**config.mk**
```make
export PLATFORM = ihp-sg13g2
export DESIGN_NAME = manchester_framer_flat
export DESIGN_NICKNAME = d
export VERILOG_FILES = /design/src/rtl/manchester_pkg.sv /design/src/rtl/manchester_framer_if.sv /design/src/rtl/manchester_framer.sv /design/src/flat_wrapper.sv
export SDC_FILE = /design/constraint.sdc
export NUM_CORES = 1
export LEC_CHECK = 0
export BUFFER_PORTS_ARGS = -buffer_cell sg13g2_buf_2
export CORE_UTILIZATION = 35
export CTS_BUF_LIST = sg13g2_buf_2 sg13g2_buf_4 sg13g2_buf_8
export DETAILED_ROUTE_END_ITERATION = 10
export MAX_ROUTING_LAYER = Metal4
export PLACE_DENSITY_LB_ADDON = 0.05
export SLEW_MARGIN = 20
export SYNTH_ARGS = -nofsm -noshare
export SYNTH_HDL_FRONTEND = slang
export SYNTH_SLANG_ARGS = --single-unit
```
**constraint.sdc**
```tcl
create_clock -name aclk -period 2.25 [get_ports aclk]
set_clock_uncertainty 0.1 [all_clocks]
set_input_delay 0.1125 -clock aclk [delete_from_list [all_inputs] [get_ports aclk]]
set_output_delay 0.1125 -clock aclk [all_outputs]
set_load 0.01 [all_outputs]
```
**src/rtl/manchester_pkg.sv**
```systemverilog
// Constants and the framer state encoding that the Manchester line stages share.
// The escape stage guarantees that START_WORD never appears inside a payload.
package manchester_pkg;

    localparam int DATA_WIDTH   = 8;
    localparam int PREAMBLE_LEN = 7;
    localparam int GAP_LEN      = 4;

    localparam logic [7:0] START_WORD      = 8'hD5;
    localparam logic [7:0] ESCAPE_SYMBOL   = 8'hE5;
    localparam logic [7:0] REPLACE_SYMBOL  = 8'hF5;
    localparam logic [7:0] PREAMBLE_SYMBOL = 8'h55;
    localparam logic [7:0] IDLE_SYMBOL     = 8'h00;

    typedef enum logic [1:0] {
        ST_IDLE     = 2'd0,
        ST_PREAMBLE = 2'd1,
        ST_PAYLOAD  = 2'd2,
        ST_GAP      = 2'd3
    } framer_state_t;

endpackage

```
**src/rtl/manchester_framer_if.sv**
```systemverilog
// Byte-wide AXI-Stream link between the Manchester line stages.
// A beat transfers on a rising edge where tvalid && tready; once tvalid is high the
// master holds tdata/tlast/tuser stable until that transfer, and tready may depend on tvalid.
interface manchester_framer_if #(
    parameter int DW = 8
) ();
    logic [DW-1:0] tdata;
    logic          tvalid;
    logic          tready;
    logic          tlast;
    logic          tuser;

    modport master (
        output tdata,
        output tvalid,
        output tlast,
        output tuser,
        input  tready
    );

    modport slave (
        input  tdata,
        input  tvalid,
        input  tlast,
        output tready
    );
endinterface

```
**src/rtl/manchester_framer.sv**
```systemverilog
// Wraps each escaped packet as PREAMBLE_LEN preamble bytes, START_WORD, the payload,
// then GAP_LEN idle bytes, through a single output register.
module manchester_framer #(
    parameter int                    DATA_WIDTH      = manchester_pkg::DATA_WIDTH,
    parameter int                    PREAMBLE_LEN    = manchester_pkg::PREAMBLE_LEN,
    parameter int                    GAP_LEN         = manchester_pkg::GAP_LEN,
    parameter logic [DATA_WIDTH-1:0] PREAMBLE_SYMBOL = manchester_pkg::PREAMBLE_SYMBOL,
    parameter logic [DATA_WIDTH-1:0] START_WORD      = manchester_pkg::START_WORD,
    parameter logic [DATA_WIDTH-1:0] IDLE_SYMBOL     = manchester_pkg::IDLE_SYMBOL
) (
    input  logic                          aclk,
    input  logic                          aresetn,
    manchester_framer_if.slave            s_axis,
    manchester_framer_if.master           m_axis,
    output manchester_pkg::framer_state_t o_dbg_state,
    output logic [7:0]                    o_dbg_cnt
);

    localparam logic [7:0] PRE_LEN  = 8'(PREAMBLE_LEN);
    localparam logic [7:0] GAP_LAST = (GAP_LEN == 0) ? 8'd0 : 8'(GAP_LEN - 1);

    manchester_pkg::framer_state_t r_state;
    logic [7:0]                    r_cnt;
    logic [DATA_WIDTH-1:0]         r_tdata;
    logic                          r_tvalid;
    logic                          r_tlast;
    logic                          r_tuser;

    logic w_ld;
    logic w_s_ready;

    // The output register may take a new value when empty or being drained this cycle.
    assign w_ld      = !r_tvalid || m_axis.tready;
    assign w_s_ready = (r_state == manchester_pkg::ST_PAYLOAD) && w_ld;

    always_ff @(posedge aclk) begin
        if (!aresetn) begin
            r_state  <= manchester_pkg::ST_IDLE;
            r_cnt    <= 8'd0;
            r_tdata  <= '0;
            r_tvalid <= 1'b0;
            r_tlast  <= 1'b0;
            r_tuser  <= 1'b0;
        end else if (w_ld) begin
            unique case (r_state)
                manchester_pkg::ST_IDLE: begin
                    if (s_axis.tvalid) begin
                        r_tdata  <= PREAMBLE_SYMBOL;
                        r_tvalid <= 1'b1;
                        r_tlast  <= 1'b0;
                        r_tuser  <= 1'b1;
                        r_cnt    <= 8'd1;
                        r_state  <= manchester_pkg::ST_PREAMBLE;
                    end else begin
                        r_tvalid <= 1'b0;
                    end
                end
                manchester_pkg::ST_PREAMBLE: begin
                    r_tvalid <= 1'b1;
                    r_tlast  <= 1'b0;
                    r_tuser  <= 1'b1;
                    if (r_cnt < PRE_LEN) begin
                        r_tdata <= PREAMBLE_SYMBOL;
                        r_cnt   <= r_cnt + 8'd1;
                    end else begin
                        r_tdata <= START_WORD;
                        r_state <= manchester_pkg::ST_PAYLOAD;
                    end
                end
                manchester_pkg::ST_PAYLOAD: begin
                    // An upstream bubble is forwarded as an output bubble; framing is untouched.
                    if (s_axis.tvalid) begin
                        r_tdata  <= s_axis.tdata;
                        r_tvalid <= 1'b1;
                        r_tlast  <= s_axis.tlast;
                        r_tuser  <= 1'b0;
                        if (s_axis.tlast) begin
                            r_cnt   <= 8'd0;
                            r_state <= (GAP_LEN == 0) ? manchester_pkg::ST_IDLE
                                                      : manchester_pkg::ST_GAP;
                        end
                    end else begin
                        r_tvalid <= 1'b0;
                    end
                end
                manchester_pkg::ST_GAP: begin
                    r_tdata  <= IDLE_SYMBOL;
                    r_tvalid <= 1'b1;
                    r_tlast  <= 1'b0;
                    r_tuser  <= 1'b1;
                    r_cnt    <= r_cnt + 8'd1;
                    if (r_cnt == GAP_LAST) begin
                        r_state <= manchester_pkg::ST_IDLE;
                    end
                end
                default: begin
                    r_state <= manchester_pkg::ST_IDLE;
                end
            endcase
        end
    end

    assign s_axis.tready = w_s_ready;
    assign m_axis.tdata  = r_tdata;
    assign m_axis.tvalid = r_tvalid;
    assign m_axis.tlast  = r_tlast;
    assign m_axis.tuser  = r_tuser;

    assign o_dbg_state = r_state;
    assign o_dbg_cnt   = r_cnt;

endmodule

```
**src/flat_wrapper.sv**
```systemverilog
// flat-port wrapper written by rule: the top's interface ports become plain ports
module manchester_framer_flat import manchester_pkg::*;
#(
    parameter int                    DATA_WIDTH      = manchester_pkg::DATA_WIDTH,
    parameter int                    PREAMBLE_LEN    = manchester_pkg::PREAMBLE_LEN,
    parameter int                    GAP_LEN         = manchester_pkg::GAP_LEN,
    parameter logic [DATA_WIDTH-1:0] PREAMBLE_SYMBOL = manchester_pkg::PREAMBLE_SYMBOL,
    parameter logic [DATA_WIDTH-1:0] START_WORD      = manchester_pkg::START_WORD,
    parameter logic [DATA_WIDTH-1:0] IDLE_SYMBOL     = manchester_pkg::IDLE_SYMBOL
)
  (aclk, aresetn, o_dbg_state, o_dbg_cnt, s_axis_tdata, s_axis_tvalid, s_axis_tlast, s_axis_tready, m_axis_tdata, m_axis_tvalid, m_axis_tlast, m_axis_tuser, m_axis_tready);
  manchester_framer_if #(.DW(8)) s_axis_i ();
  manchester_framer_if #(.DW(8)) m_axis_i ();
  input  logic aclk;
  input  logic aresetn;
  output manchester_pkg::framer_state_t o_dbg_state;
  output logic [7:0] o_dbg_cnt;
  input wire logic [$bits(s_axis_i.tdata)-1:0] s_axis_tdata;
  input wire logic [$bits(s_axis_i.tvalid)-1:0] s_axis_tvalid;
  input wire logic [$bits(s_axis_i.tlast)-1:0] s_axis_tlast;
  output wire logic [$bits(s_axis_i.tready)-1:0] s_axis_tready;
  output wire logic [$bits(m_axis_i.tdata)-1:0] m_axis_tdata;
  output wire logic [$bits(m_axis_i.tvalid)-1:0] m_axis_tvalid;
  output wire logic [$bits(m_axis_i.tlast)-1:0] m_axis_tlast;
  output wire logic [$bits(m_axis_i.tuser)-1:0] m_axis_tuser;
  input wire logic [$bits(m_axis_i.tready)-1:0] m_axis_tready;
  assign s_axis_i.tdata = s_axis_tdata;
  assign s_axis_i.tvalid = s_axis_tvalid;
  assign s_axis_i.tlast = s_axis_tlast;
  assign s_axis_tready = s_axis_i.tready;
  assign m_axis_tdata = m_axis_i.tdata;
  assign m_axis_tvalid = m_axis_i.tvalid;
  assign m_axis_tlast = m_axis_i.tlast;
  assign m_axis_tuser = m_axis_i.tuser;
  assign m_axis_i.tready = m_axis_tready;
  manchester_framer #(.DATA_WIDTH(DATA_WIDTH), .PREAMBLE_LEN(PREAMBLE_LEN), .GAP_LEN(GAP_LEN), .PREAMBLE_SYMBOL(PREAMBLE_SYMBOL), .START_WORD(START_WORD), .IDLE_SYMBOL(IDLE_SYMBOL)) u_core (.aclk(aclk), .aresetn(aresetn), .s_axis(s_axis_i), .m_axis(m_axis_i), .o_dbg_state(o_dbg_state), .o_dbg_cnt(o_dbg_cnt));
endmodule
```
==> out/summary.txt, run 1 <==
======================================================================================
Critical path required time                                                    2.22 ns
Non-filler cells in the finished layout                                            188
Relative max-transition margin                                                  79.80%
Number of warning messages in the yosys log                                          1
Slowest Stage Delay on Critical Path                                           0.44 ns
Count of cells resized by post-cts repair                                            0
Antenna Cells                                                                        0
Total placed instance area                                                  2422 sq um
Sequential cell area fraction in the yosys report                               51.36%
Most frequent cells in the layout                                         sg13g2_buf_2 (34), sg13g2_dfrbpq_1 (21), sg13g2_tiehi (21), sg13g2_nor2_1 (18), sg13g2_o21ai_1 (13)
Part of the power in the clock network                                           21.5%
Endpoint kind of the worst setup timing path                                      flop
Max-fanout violation count                                                           0
Maximum number of buffers from clock root to sink                                    2
Relative contribution of combinational cells to total power                      12.3%
Total of flip-flops plus latches after synthesis                                    21
Number of antenna violations at the first check in global routing                    0
Half-perimeter wire length of the detailed placement result                    3297 um
Overflow left after global routing                                                   0
CTS tree                                                                         built
Area inside the core boundary                                               5412 sq um
Hold/Removal Path Class                                                         in2reg
Most common cell after layout, fill and taps aside                        sg13g2_buf_2
Setup TNS                                                                         0 ns
Switching power                                                               162.1 uW
Fmax                                                                        0.6229 GHz
Max Fanout on Critical Path                                                          8
Fin area                                                                    2544 sq um
Arrival time at the worst endpoint                                             1.57 ns
Pins over their slew limit                                                           0
Via count of the first global-routing pass                                       1,106
Placed cell count                                                                  178
Sum of internal, switching and leakage power                                  815.7 uW
Global-route wire length before repair                                         6897 um
Final min period                                                              1.605 ns
Critical-path top delay cell                                              sg13g2_a221oi_1
Post-route DRC violation count                                                       0
Total wirelength of the detailed-routed design                                 4226 um
Post-CTS setup repair buffer count                                                   0
Max-capacitance violation count                                                      0
Multi-input combinational cell area                                        865.5 sq um
Area occupied by registers                                                  1029 sq um
CTS Buf Count                                                                        5
Starting density of the core                                                    37.01%
Number of H-tree levels                                                              2
Tap cells                                                                            0
Syn_area_per_cell                                                          15.90 sq um
Switching share of total power                                                  19.87%
Library cells used by synthesis                                                     27
Buffers added on ports                                                              34
Vias per cell                                                                    5.564
Number of DRC violations after detailed-routing iteration 0                         54
Most area-consuming cells after synthesis                                 sg13g2_dfrbpq_1 (51%), sg13g2_nor2_1 (6.5%), sg13g2_o21ai_1 (5.9%)
Via total after detailed routing                                                 1,046
Startpoint Class                                                                  flop
Actual transition at the worst max-transition pin                            0.5066 ns
Total Die Area                                                            12,240 sq um
Skew-Pair Late Insertion Delay                                                 0.19 ns
Total GRT Usage                                                                 7.198%
Proportion of layout cells with a drive suffix above 1                          22.34%
Clock slew at the register clock pins of the worst setup and hold paths        0.04 ns
Max IR drop VDD                                                                2557 uV
Part of the total power dissipated in sequential elements                        66.2%
Site row count                                                                      19
Total count of hold-check failures in the final report                               0
Status                                                                       completed
Cell Int Power                                                                653.4 uW
Largest net degree at the start of global routing                                    9
Layout net count                                                                   200
Detail Route Antenna Nets                                                            0
Unrepaired setup endpoints after global routing                                  false
Cell count after synthesis                                                         126
I/O pin count                                                                       35
Die extent in y                                                               110.7 um
Cell taking the most area after synthesis                                 sg13g2_dfrbpq_1
Number of iterations in the first detailed-routing pass                              4
Chain of cells forming the critical path                                  buf_1 > inv_8 > a221oi_1 > nand4_1 > xor2_1 > nor2_1
Routability congestion estimate from global placement                           0.5847
# fillers                                                                          345
Die boundary width                                                            110.7 um
Leakage                                                                       187.6 nW
Cell area after synthesis                                                   2003 sq um
Setup Viol. Count Final                                                              0
CTS sink cnt                                                                        21
Share of the clock period used by the worst path after layout                   71.35%
Areal power density over the cells                                        320.7 nW/um^2
Area share of the largest cell type after synthesis                             51.36%
Buffer type at the clock tree root                                        sg13g2_buf_4
Category of the critical setup timing path                                     reg2reg
Area Growth Syn to Fin                                                          26.99%
Routed wirelength normalized by instance count                                22.48 um
Hold buffer count at CTS                                                             2
======================================================================================
-- sequential cells by signal, summed over array words and instances, names as in the netlist --
register and count:
u_core.m_axis.tlast 1, u_core.m_axis.tdata 8, u_core.o_dbg_cnt 8, u_core.m_axis.tuser 1
u_core.o_dbg_state 2, u_core.m_axis.tvalid 1
-- cell usage after synthesis (all sizes together) --
cell type   n
xor2        5
nor4        2
or4         1
nor2b       4
inv         6
a221oi      1
a22oi       4
nand4       3
dfrbpq     21
nor2       19
nand3       9
nand2      10
o21ai      13
xnor2       1
and2        2
nor3        2
and3        2
buf         5
nand2b      2
or2         1
a21oi      12
tiehi       1
-- per-stage QoR --
stage                     setup WS, ns  util, %  hold WS (ns)
after floorplan                  1.147        -       0.09957
after global placement          0.7083    44.75        0.1878
after detailed placement        0.6647    44.75        0.1995
after CTS                       0.6255    47.00     0.0004433
after global routing            0.5209    47.00      0.002482
final                           0.6447    47.00      0.009197
-- cell type report --
type,count,area share [%]
clock inverter,3,0.6419
timing repair buffer,39,14.27
inverter,6,1.783
multi-input combinational,93,34.02
clock buffer,5,2.853
sequential,21,40.44
tie,21,5.991
-- worst paths after layout --
check | slack, ns | startpoint | cells after the start | endpoint
max | 0.64 | u_core.o_dbg_state[0]$_SDFFE_PN0P_ | 6 | u_core.o_dbg_cnt[1]$_SDFFE_PN0P_
min | 0.009 | s_axis_tdata[5] | 3 | u_core.m_axis.tdata[5]$_SDFFE_PN0P_
max reg2reg | 0.64 | u_core.o_dbg_state[0]$_SDFFE_PN0P_ | 6 | u_core.o_dbg_cnt[1]$_SDFFE_PN0P_
min reg2reg | 0.21 | u_core.m_axis.tlast$_SDFFE_PN0P_ | 2 | u_core.m_axis.tlast$_SDFFE_PN0P_
-- cells by family after synthesis --
kind of cell    synth area share (%)
simple gates                   24.64
xor+xnor                       4.348
buf+inv                        5.073
other cells                   0.3623
compound gates                 14.21
flops                          51.36
-- routing by layer --
metal	global-route usage [%]	vias up	routed length (um)
Metal1	-	552	-
Metal2	12.52	459	2136
Metal3	8.480	35	1916
Metal4	0.1570	0	173
Metal5	-	-	0
-- worst max-delay path: cells and delay by family (launching register included) --
kind / cells / cell delay [ns]
XOR/XNOR: 1 / 0.14
AO/OA/AOI/OAI: 1 / 0.44
buffers and inverters: 2 / 0.29
flip-flops: 1 / 0.22
AND/OR/NAND/NOR: 2 / 0.29
-- power by group through the flow --
stage | clock, mW | combinational, mW | sequential [mW]
4_1_cts | 0.182 | 0.101 | 0.540
6_report | 0.175 | 0.100 | 0.540
3_5_place_dp | 0 | 0.0985 | 0.547
5_1_grt | 0.199 | 0.113 | 0.542
3_3_place_gp | 0 | 0.0981 | 0.546
2_1_floorplan | 0 | 0.0641 | 0.549
Power figures use the tool's default switching activity.
==> run 2, diff against run 1 <==
Clock period 2.25 ns to 1.6 ns, I/O delays scaled along.
==> run 2 against run 1 <==
Net effect:
- via count is 0.76% higher
- sequential share of layout area is 0.87 points lower
- clock power is 39% higher
- worst setup slack worse by 0.48 ns
- largest cell class unchanged
- flip-flop and latch count stayed put
- first-iteration DRC count is 41% higher
==> out/summary.txt, run 2 (synthesis gave the netlist of run 1 again) <==
======================================================================================
Leakage                                                                       186.6 nW
CTS tree                                                                         built
Via count of the first global-routing pass                                       1,126
Site row count                                                                      19
Layout Utilization                                                              48.04%
Clock slew at the register clock pins of the worst setup and hold paths        0.04 ns
Slowest Stage Delay on Critical Path                                           0.40 ns
Proportion of layout cells with a drive suffix above 1                          21.88%
Overflow left after global routing                                                   0
CTS sink cnt                                                                        21
Endpoint kind of the worst setup timing path                                      flop
Unrepaired setup endpoints after global routing                                  false
Max-fanout violation count                                                           0
Die extent in y                                                               110.7 um
Final min period                                                              1.438 ns
Chain of cells forming the critical path                                  nor2b_2 > a221oi_1 > nand4_1 > xor2_1 > nor2_1
Total Die Area                                                            12,240 sq um
Global-route wire length before repair                                         6904 um
Number of iterations in the first detailed-routing pass                              4
Total GRT Usage                                                                 7.245%
Pins over their slew limit                                                           0
Maximum number of buffers from clock root to sink                                    2
Die boundary width                                                            110.7 um
I/O pin count                                                                       35
Antenna Cells                                                                        0
Critical path required time                                                    1.57 ns
Area inside the core boundary                                               5412 sq um
# fillers                                                                          341
Routed wirelength normalized by instance count                                21.89 um
Arrival time at the worst endpoint                                             1.41 ns
Actual transition at the worst max-transition pin                            0.4637 ns
Max IR drop VDD                                                                3616 uV
Number of DRC violations after detailed-routing iteration 0                         76
Total count of hold-check failures in the final report                               0
Number of H-tree levels                                                              2
Most common cell after layout, fill and taps aside                        sg13g2_buf_2
Crit path buf inv count                                                              0
Buffer type at the clock tree root                                        sg13g2_buf_4
Number of antenna violations at the first check in global routing                    0
CTS Buf Count                                                                        5
Count of cells resized by post-cts repair                                            0
Setup Viol. Count Final                                                              0
Areal power density over the cells                                        442.6 nW/um^2
Max-capacitance violation count                                                      0
Layout net count                                                                   204
Post-route DRC violation count                                                       0
Critical-path top delay cell                                              sg13g2_a221oi_1
Tap cells                                                                            0
Hold/Removal Path Class                                                         in2reg
Fmax                                                                        0.6952 GHz
Half-perimeter wire length of the detailed placement result                    3391 um
Skew-Pair Late Insertion Delay                                                 0.19 ns
Buffers added on ports                                                              34
Largest delay share family, worst path                                    compound AO/OA/AOI/OAI gates
Most frequent cells in the layout                                         sg13g2_buf_2 (34), sg13g2_dfrbpq_1 (21), sg13g2_tiehi (21), sg13g2_nor2_1 (18), sg13g2_o21ai_1 (13)
Via total after detailed routing                                                 1,054
Starting density of the core                                                    37.01%
Area Growth Syn to Fin                                                          29.80%
Non-filler cells in the finished layout                                            192
Placed cell count                                                                  179
Vias per cell                                                                    5.490
Relative max-transition margin                                                  81.51%
Largest net degree at the start of global routing                                    9
Max Fanout on Critical Path                                                          7
Category of the critical setup timing path                                     reg2reg
Share of the clock period used by the worst path after layout                   89.90%
Startpoint Class                                                                  flop
Detail Route Antenna Nets                                                            0
Status                                                                       completed
Routability congestion estimate from global placement                           0.5857
Setup TNS                                                                         0 ns
Total wirelength of the detailed-routed design                                 4202 um
======================================================================================
==> run 2: cell count changes in the layout (fill, tap and decap cells not counted) <==
cell / before / now
sg13g2_buf_1: 3 / 4
sg13g2_dlygate4sd3_1: 2 / 5
==> run 2: final timing paths <==
kind                                       from                             endpoint  slack, ns  cells past startpoint
min                             s_axis_tdata[7]  u_core.m_axis.tdata[7]$_SDFFE_PN0P_      0.009                      3
max          u_core.o_dbg_state[0]$_SDFFE_PN0P_     u_core.o_dbg_cnt[2]$_SDFFE_PN0P_       0.16                      5
min reg2reg    u_core.m_axis.tuser$_SDFFE_PN0P_     u_core.m_axis.tuser$_SDFFE_PN0P_       0.21                      2
max reg2reg  u_core.o_dbg_state[0]$_SDFFE_PN0P_     u_core.o_dbg_cnt[2]$_SDFFE_PN0P_       0.16                      5
==> run 2: worst reg2reg max path: cells and delay by family, from the launching register on <==
family,cells,stage delay (ns)
xor gates and xnor gates,1,0.14
DFF,1,0.30
and+or+nand+nor,3,0.38
AOI/OAI and AO/OA,1,0.40
==> run 2: timing repair <==
| action | CTS | global route |
|---|---|---|
| hold buffers | 5 | 0 |
| setup buffers | 0 | 0 |
| hold endpoints to repair | 5 | 0 |
==> run 2: power breakdown <==
| part | internal (mW) | switching, mW | total (mW) |
|---|---|---|---|
| clock | 0.121 | 0.122 | 0.243 |
| combinational | 0.0584 | 0.0844 | 0.143 |
| sequential | 0.744 | 0.0203 | 0.765 |
==> run 2: cell type report <==
class	instances	area, sq um	share of cell area, %
multi-input combinational	93	865.5	33.29
clock buffer	5	72.58	2.791
sequential	21	1029	39.57
clock inverter	3	16.33	0.6281
timing repair buffer	43	419.1	16.12
tie	21	152.4	5.862
inverter	6	45.36	1.745
==> run 2: routing by layer <==
metal | track usage (%) | part of all wire (%) | wire (um)
Metal2 | 12.92 | 52 | 2189
Metal3 | 8.421 | 45 | 1890
Metal4 | 0 | 2.9 | 121
Metal5 | - | 0 | 0
==> run 2: stage by stage <==
stage | cell area (sq um) | setup slack, ns | power, mW | hold slack (ns)
finish | 2600 | 0.1616 | 1.151 | 0.009414
global route | 2600 | 0.03492 | 1.210 | 0.03461
CTS | 2600 | 0.1807 | 1.163 | 0.007728
detailed placement | 2429 | 0.1974 | 0.9092 | 0.1704
global placement | 2429 | 0.2492 | 0.9089 | 0.1668
floorplan | 2148 | 0.4969 | 0.8621 | 0.06707
==> run 3, diff against run 2 <==
Settings changed: CELL_PAD_IN_SITES_DETAIL_PLACEMENT set to 1, CELL_PAD_IN_SITES_GLOBAL_PLACEMENT set to 1.
==> run 3 against run 2 <==
Net effect:
- via count down 3.5%
- hold slack got worse by 0.0018 ns
- core utilization is 0.30 points lower
- clock power increased by 5%
- critical endpoint is now u_core.o_dbg_cnt[4]$_SDFFE_PN0P_
- largest cell class unchanged
- highest routed layer unchanged
==> out/summary.txt, run 3 (synthesis gave the netlist of run 1 again) <==
======================================================================================
Antenna Cells                                                                        0
Die boundary width                                                            110.7 um
Starting density of the core                                                    37.01%
Critical-path top delay cell                                              sg13g2_o21ai_1
Final min period                                                              1.344 ns
Fin area                                                                    2584 sq um
Crit path buf inv count                                                              0
Routed wirelength normalized by instance count                                24.24 um
Total GRT Usage                                                                 7.622%
Max-fanout violation count                                                           0
Area Growth Syn to Fin                                                          28.99%
Areal power density over the cells                                        451.0 nW/um^2
Number of gates on the worst path with buffers counted                               5
Total wirelength of the detailed-routed design                                 4630 um
Most frequent cells in the layout                                         sg13g2_buf_2 (34), sg13g2_dfrbpq_1 (21), sg13g2_tiehi (21), sg13g2_nor2_1 (18), sg13g2_o21ai_1 (13)
Tap cells                                                                            0
Arrival time at the worst endpoint                                             1.31 ns
CTS sink cnt                                                                        21
Via count of the first global-routing pass                                       1,109
Half-perimeter wire length of the detailed placement result                    3551 um
Overflow left after global routing                                                   0
Max IR drop VDD                                                                6004 uV
Global-route wire length before repair                                         7358 um
Die extent in y                                                               110.7 um
Fmax                                                                        0.7440 GHz
Most common cell after layout, fill and taps aside                        sg13g2_buf_2
Buffer type at the clock tree root                                        sg13g2_buf_4
Status                                                                       completed
Number of H-tree levels                                                              2
Worst setup slack before clock tree synthesis                                0.2951 ns
Share of the clock period used by the worst path after layout                   84.00%
Total count of hold-check failures in the final report                               0
Maximum number of buffers from clock root to sink                                    2
Max Fanout on Critical Path                                                          7
CTS Buf Count                                                                        5
Largest delay share family, worst path                                    compound AO/OA/AOI/OAI gates
# fillers                                                                          409
Leakage                                                                       167.6 nW
Area inside the core boundary                                               5412 sq um
Hold Path Stages                                                                     3
I/O pin count                                                                       35
Critical path required time                                                    1.57 ns
Unrepaired setup endpoints after global routing                                  false
Pins over their slew limit                                                           0
Category of the critical setup timing path                                     reg2reg
Buffers added on ports                                                              34
Endpoint kind of the worst setup timing path                                      flop
Post-route worst setup slack                                                 0.2560 ns
Startpoint Class                                                                  flop
Detail Route Antenna Nets                                                            0
Site row count                                                                      19
Setup Viol. Count Final                                                              0
Layout net count                                                                   203
Number of DRC violations after detailed-routing iteration 0                         35
Post-route DRC violation count                                                       0
CTS tree                                                                         built
Number of antenna violations at the first check in global routing                    0
Setup TNS                                                                         0 ns
Worst R2R Path Depth                                                                 5
Number of iterations in the first detailed-routing pass                              4
Via total after detailed routing                                                 1,017
Actual transition at the worst max-transition pin                            0.3722 ns
Vias per cell                                                                    5.325
Total placed instance area                                                  2429 sq um
Sum of internal, switching and leakage power                                  1.165 mW
Hold_ws                                                                    0.007644 ns
Slowest Stage Delay on Critical Path                                           0.33 ns
Routability congestion estimate from global placement                           0.5964
Skew-Pair Late Insertion Delay                                                 0.20 ns
Max-capacitance violation count                                                      0
Relative max-transition margin                                                  85.16%
Hold/Removal Path Class                                                         in2reg
Largest net degree at the start of global routing                                    9
Clock slew at the register clock pins of the worst setup and hold paths        0.05 ns
Proportion of layout cells with a drive suffix above 1                          21.99%
Chain of cells forming the critical path                                  nor2_1 > nor2_2 > o21ai_1 > o21ai_1 > nor2_1
Total Die Area                                                            12,240 sq um
======================================================================================
-- run 3: metrics by stage --
| stage | util (%) | std cells |
|---|---|---|
| after floorplan | - | 146 |
| after global placement | 44.89 | 179 |
| after detailed placement | 44.89 | 179 |
| after CTS | 47.74 | 191 |
| after global routing | 47.74 | 191 |
| final | 47.74 | 191 |
-- run 3: timing repair --
item | 4_1_cts | 5_1_grt
hold buffers | 4 | 0
setup buffers | 0 | 0
hold endpoints to repair | 4 | 0
resized for setup | 0 | 0
-- run 3: final timing paths --
| path | startpoint | endpoint | slack (ns) |
|---|---|---|---|
| worst min register to register | u_core.m_axis.tlast$_SDFFE_PN0P_ | u_core.m_axis.tlast$_SDFFE_PN0P_ | 0.20 |
| worst max-delay path | u_core.o_dbg_state[0]$_SDFFE_PN0P_ | u_core.o_dbg_cnt[4]$_SDFFE_PN0P_ | 0.26 |
| worst min-delay path | s_axis_tlast | u_core.m_axis.tlast$_SDFFE_PN0P_ | 0.008 |
| worst max register to register | u_core.o_dbg_state[0]$_SDFFE_PN0P_ | u_core.o_dbg_cnt[4]$_SDFFE_PN0P_ | 0.26 |
-- run 3: area by class of cell --
cell class                 count  area (sq um)  share of cell area (%)
clock inverter                 3         16.33                  0.6320
clock buffer                   5         72.58                   2.809
sequential                    21          1029                   39.82
tie                           21         152.4                   5.899
timing repair buffer          42         402.8                   15.59
inverter                       6         45.36                   1.756
multi-input combinational     93         865.5                   33.50
-- run 3: where the power goes --
| group | switching (mW) | internal (mW) |
|---|---|---|
| logic | 0.0886 | 0.0569 |
| registers | 0.0210 | 0.744 |
| clock network | 0.134 | 0.121 |
| total | 0.243 | 0.922 |
-- run 3: layer usage --
metal	routed length [um]	up-vias	global-route usage [%]
Metal5	0	-	-
Metal4	2	0	0
Metal3	1814	2	7.336
Metal2	2814	458	15.63
Metal1	-	557	-
-- run 3: worst register-to-register path: cells and delay by family (launching register included) --
family / cells / stage delay (ns)
compound gates: 2 / 0.43
simple gates: 3 / 0.40
flops: 1 / 0.29
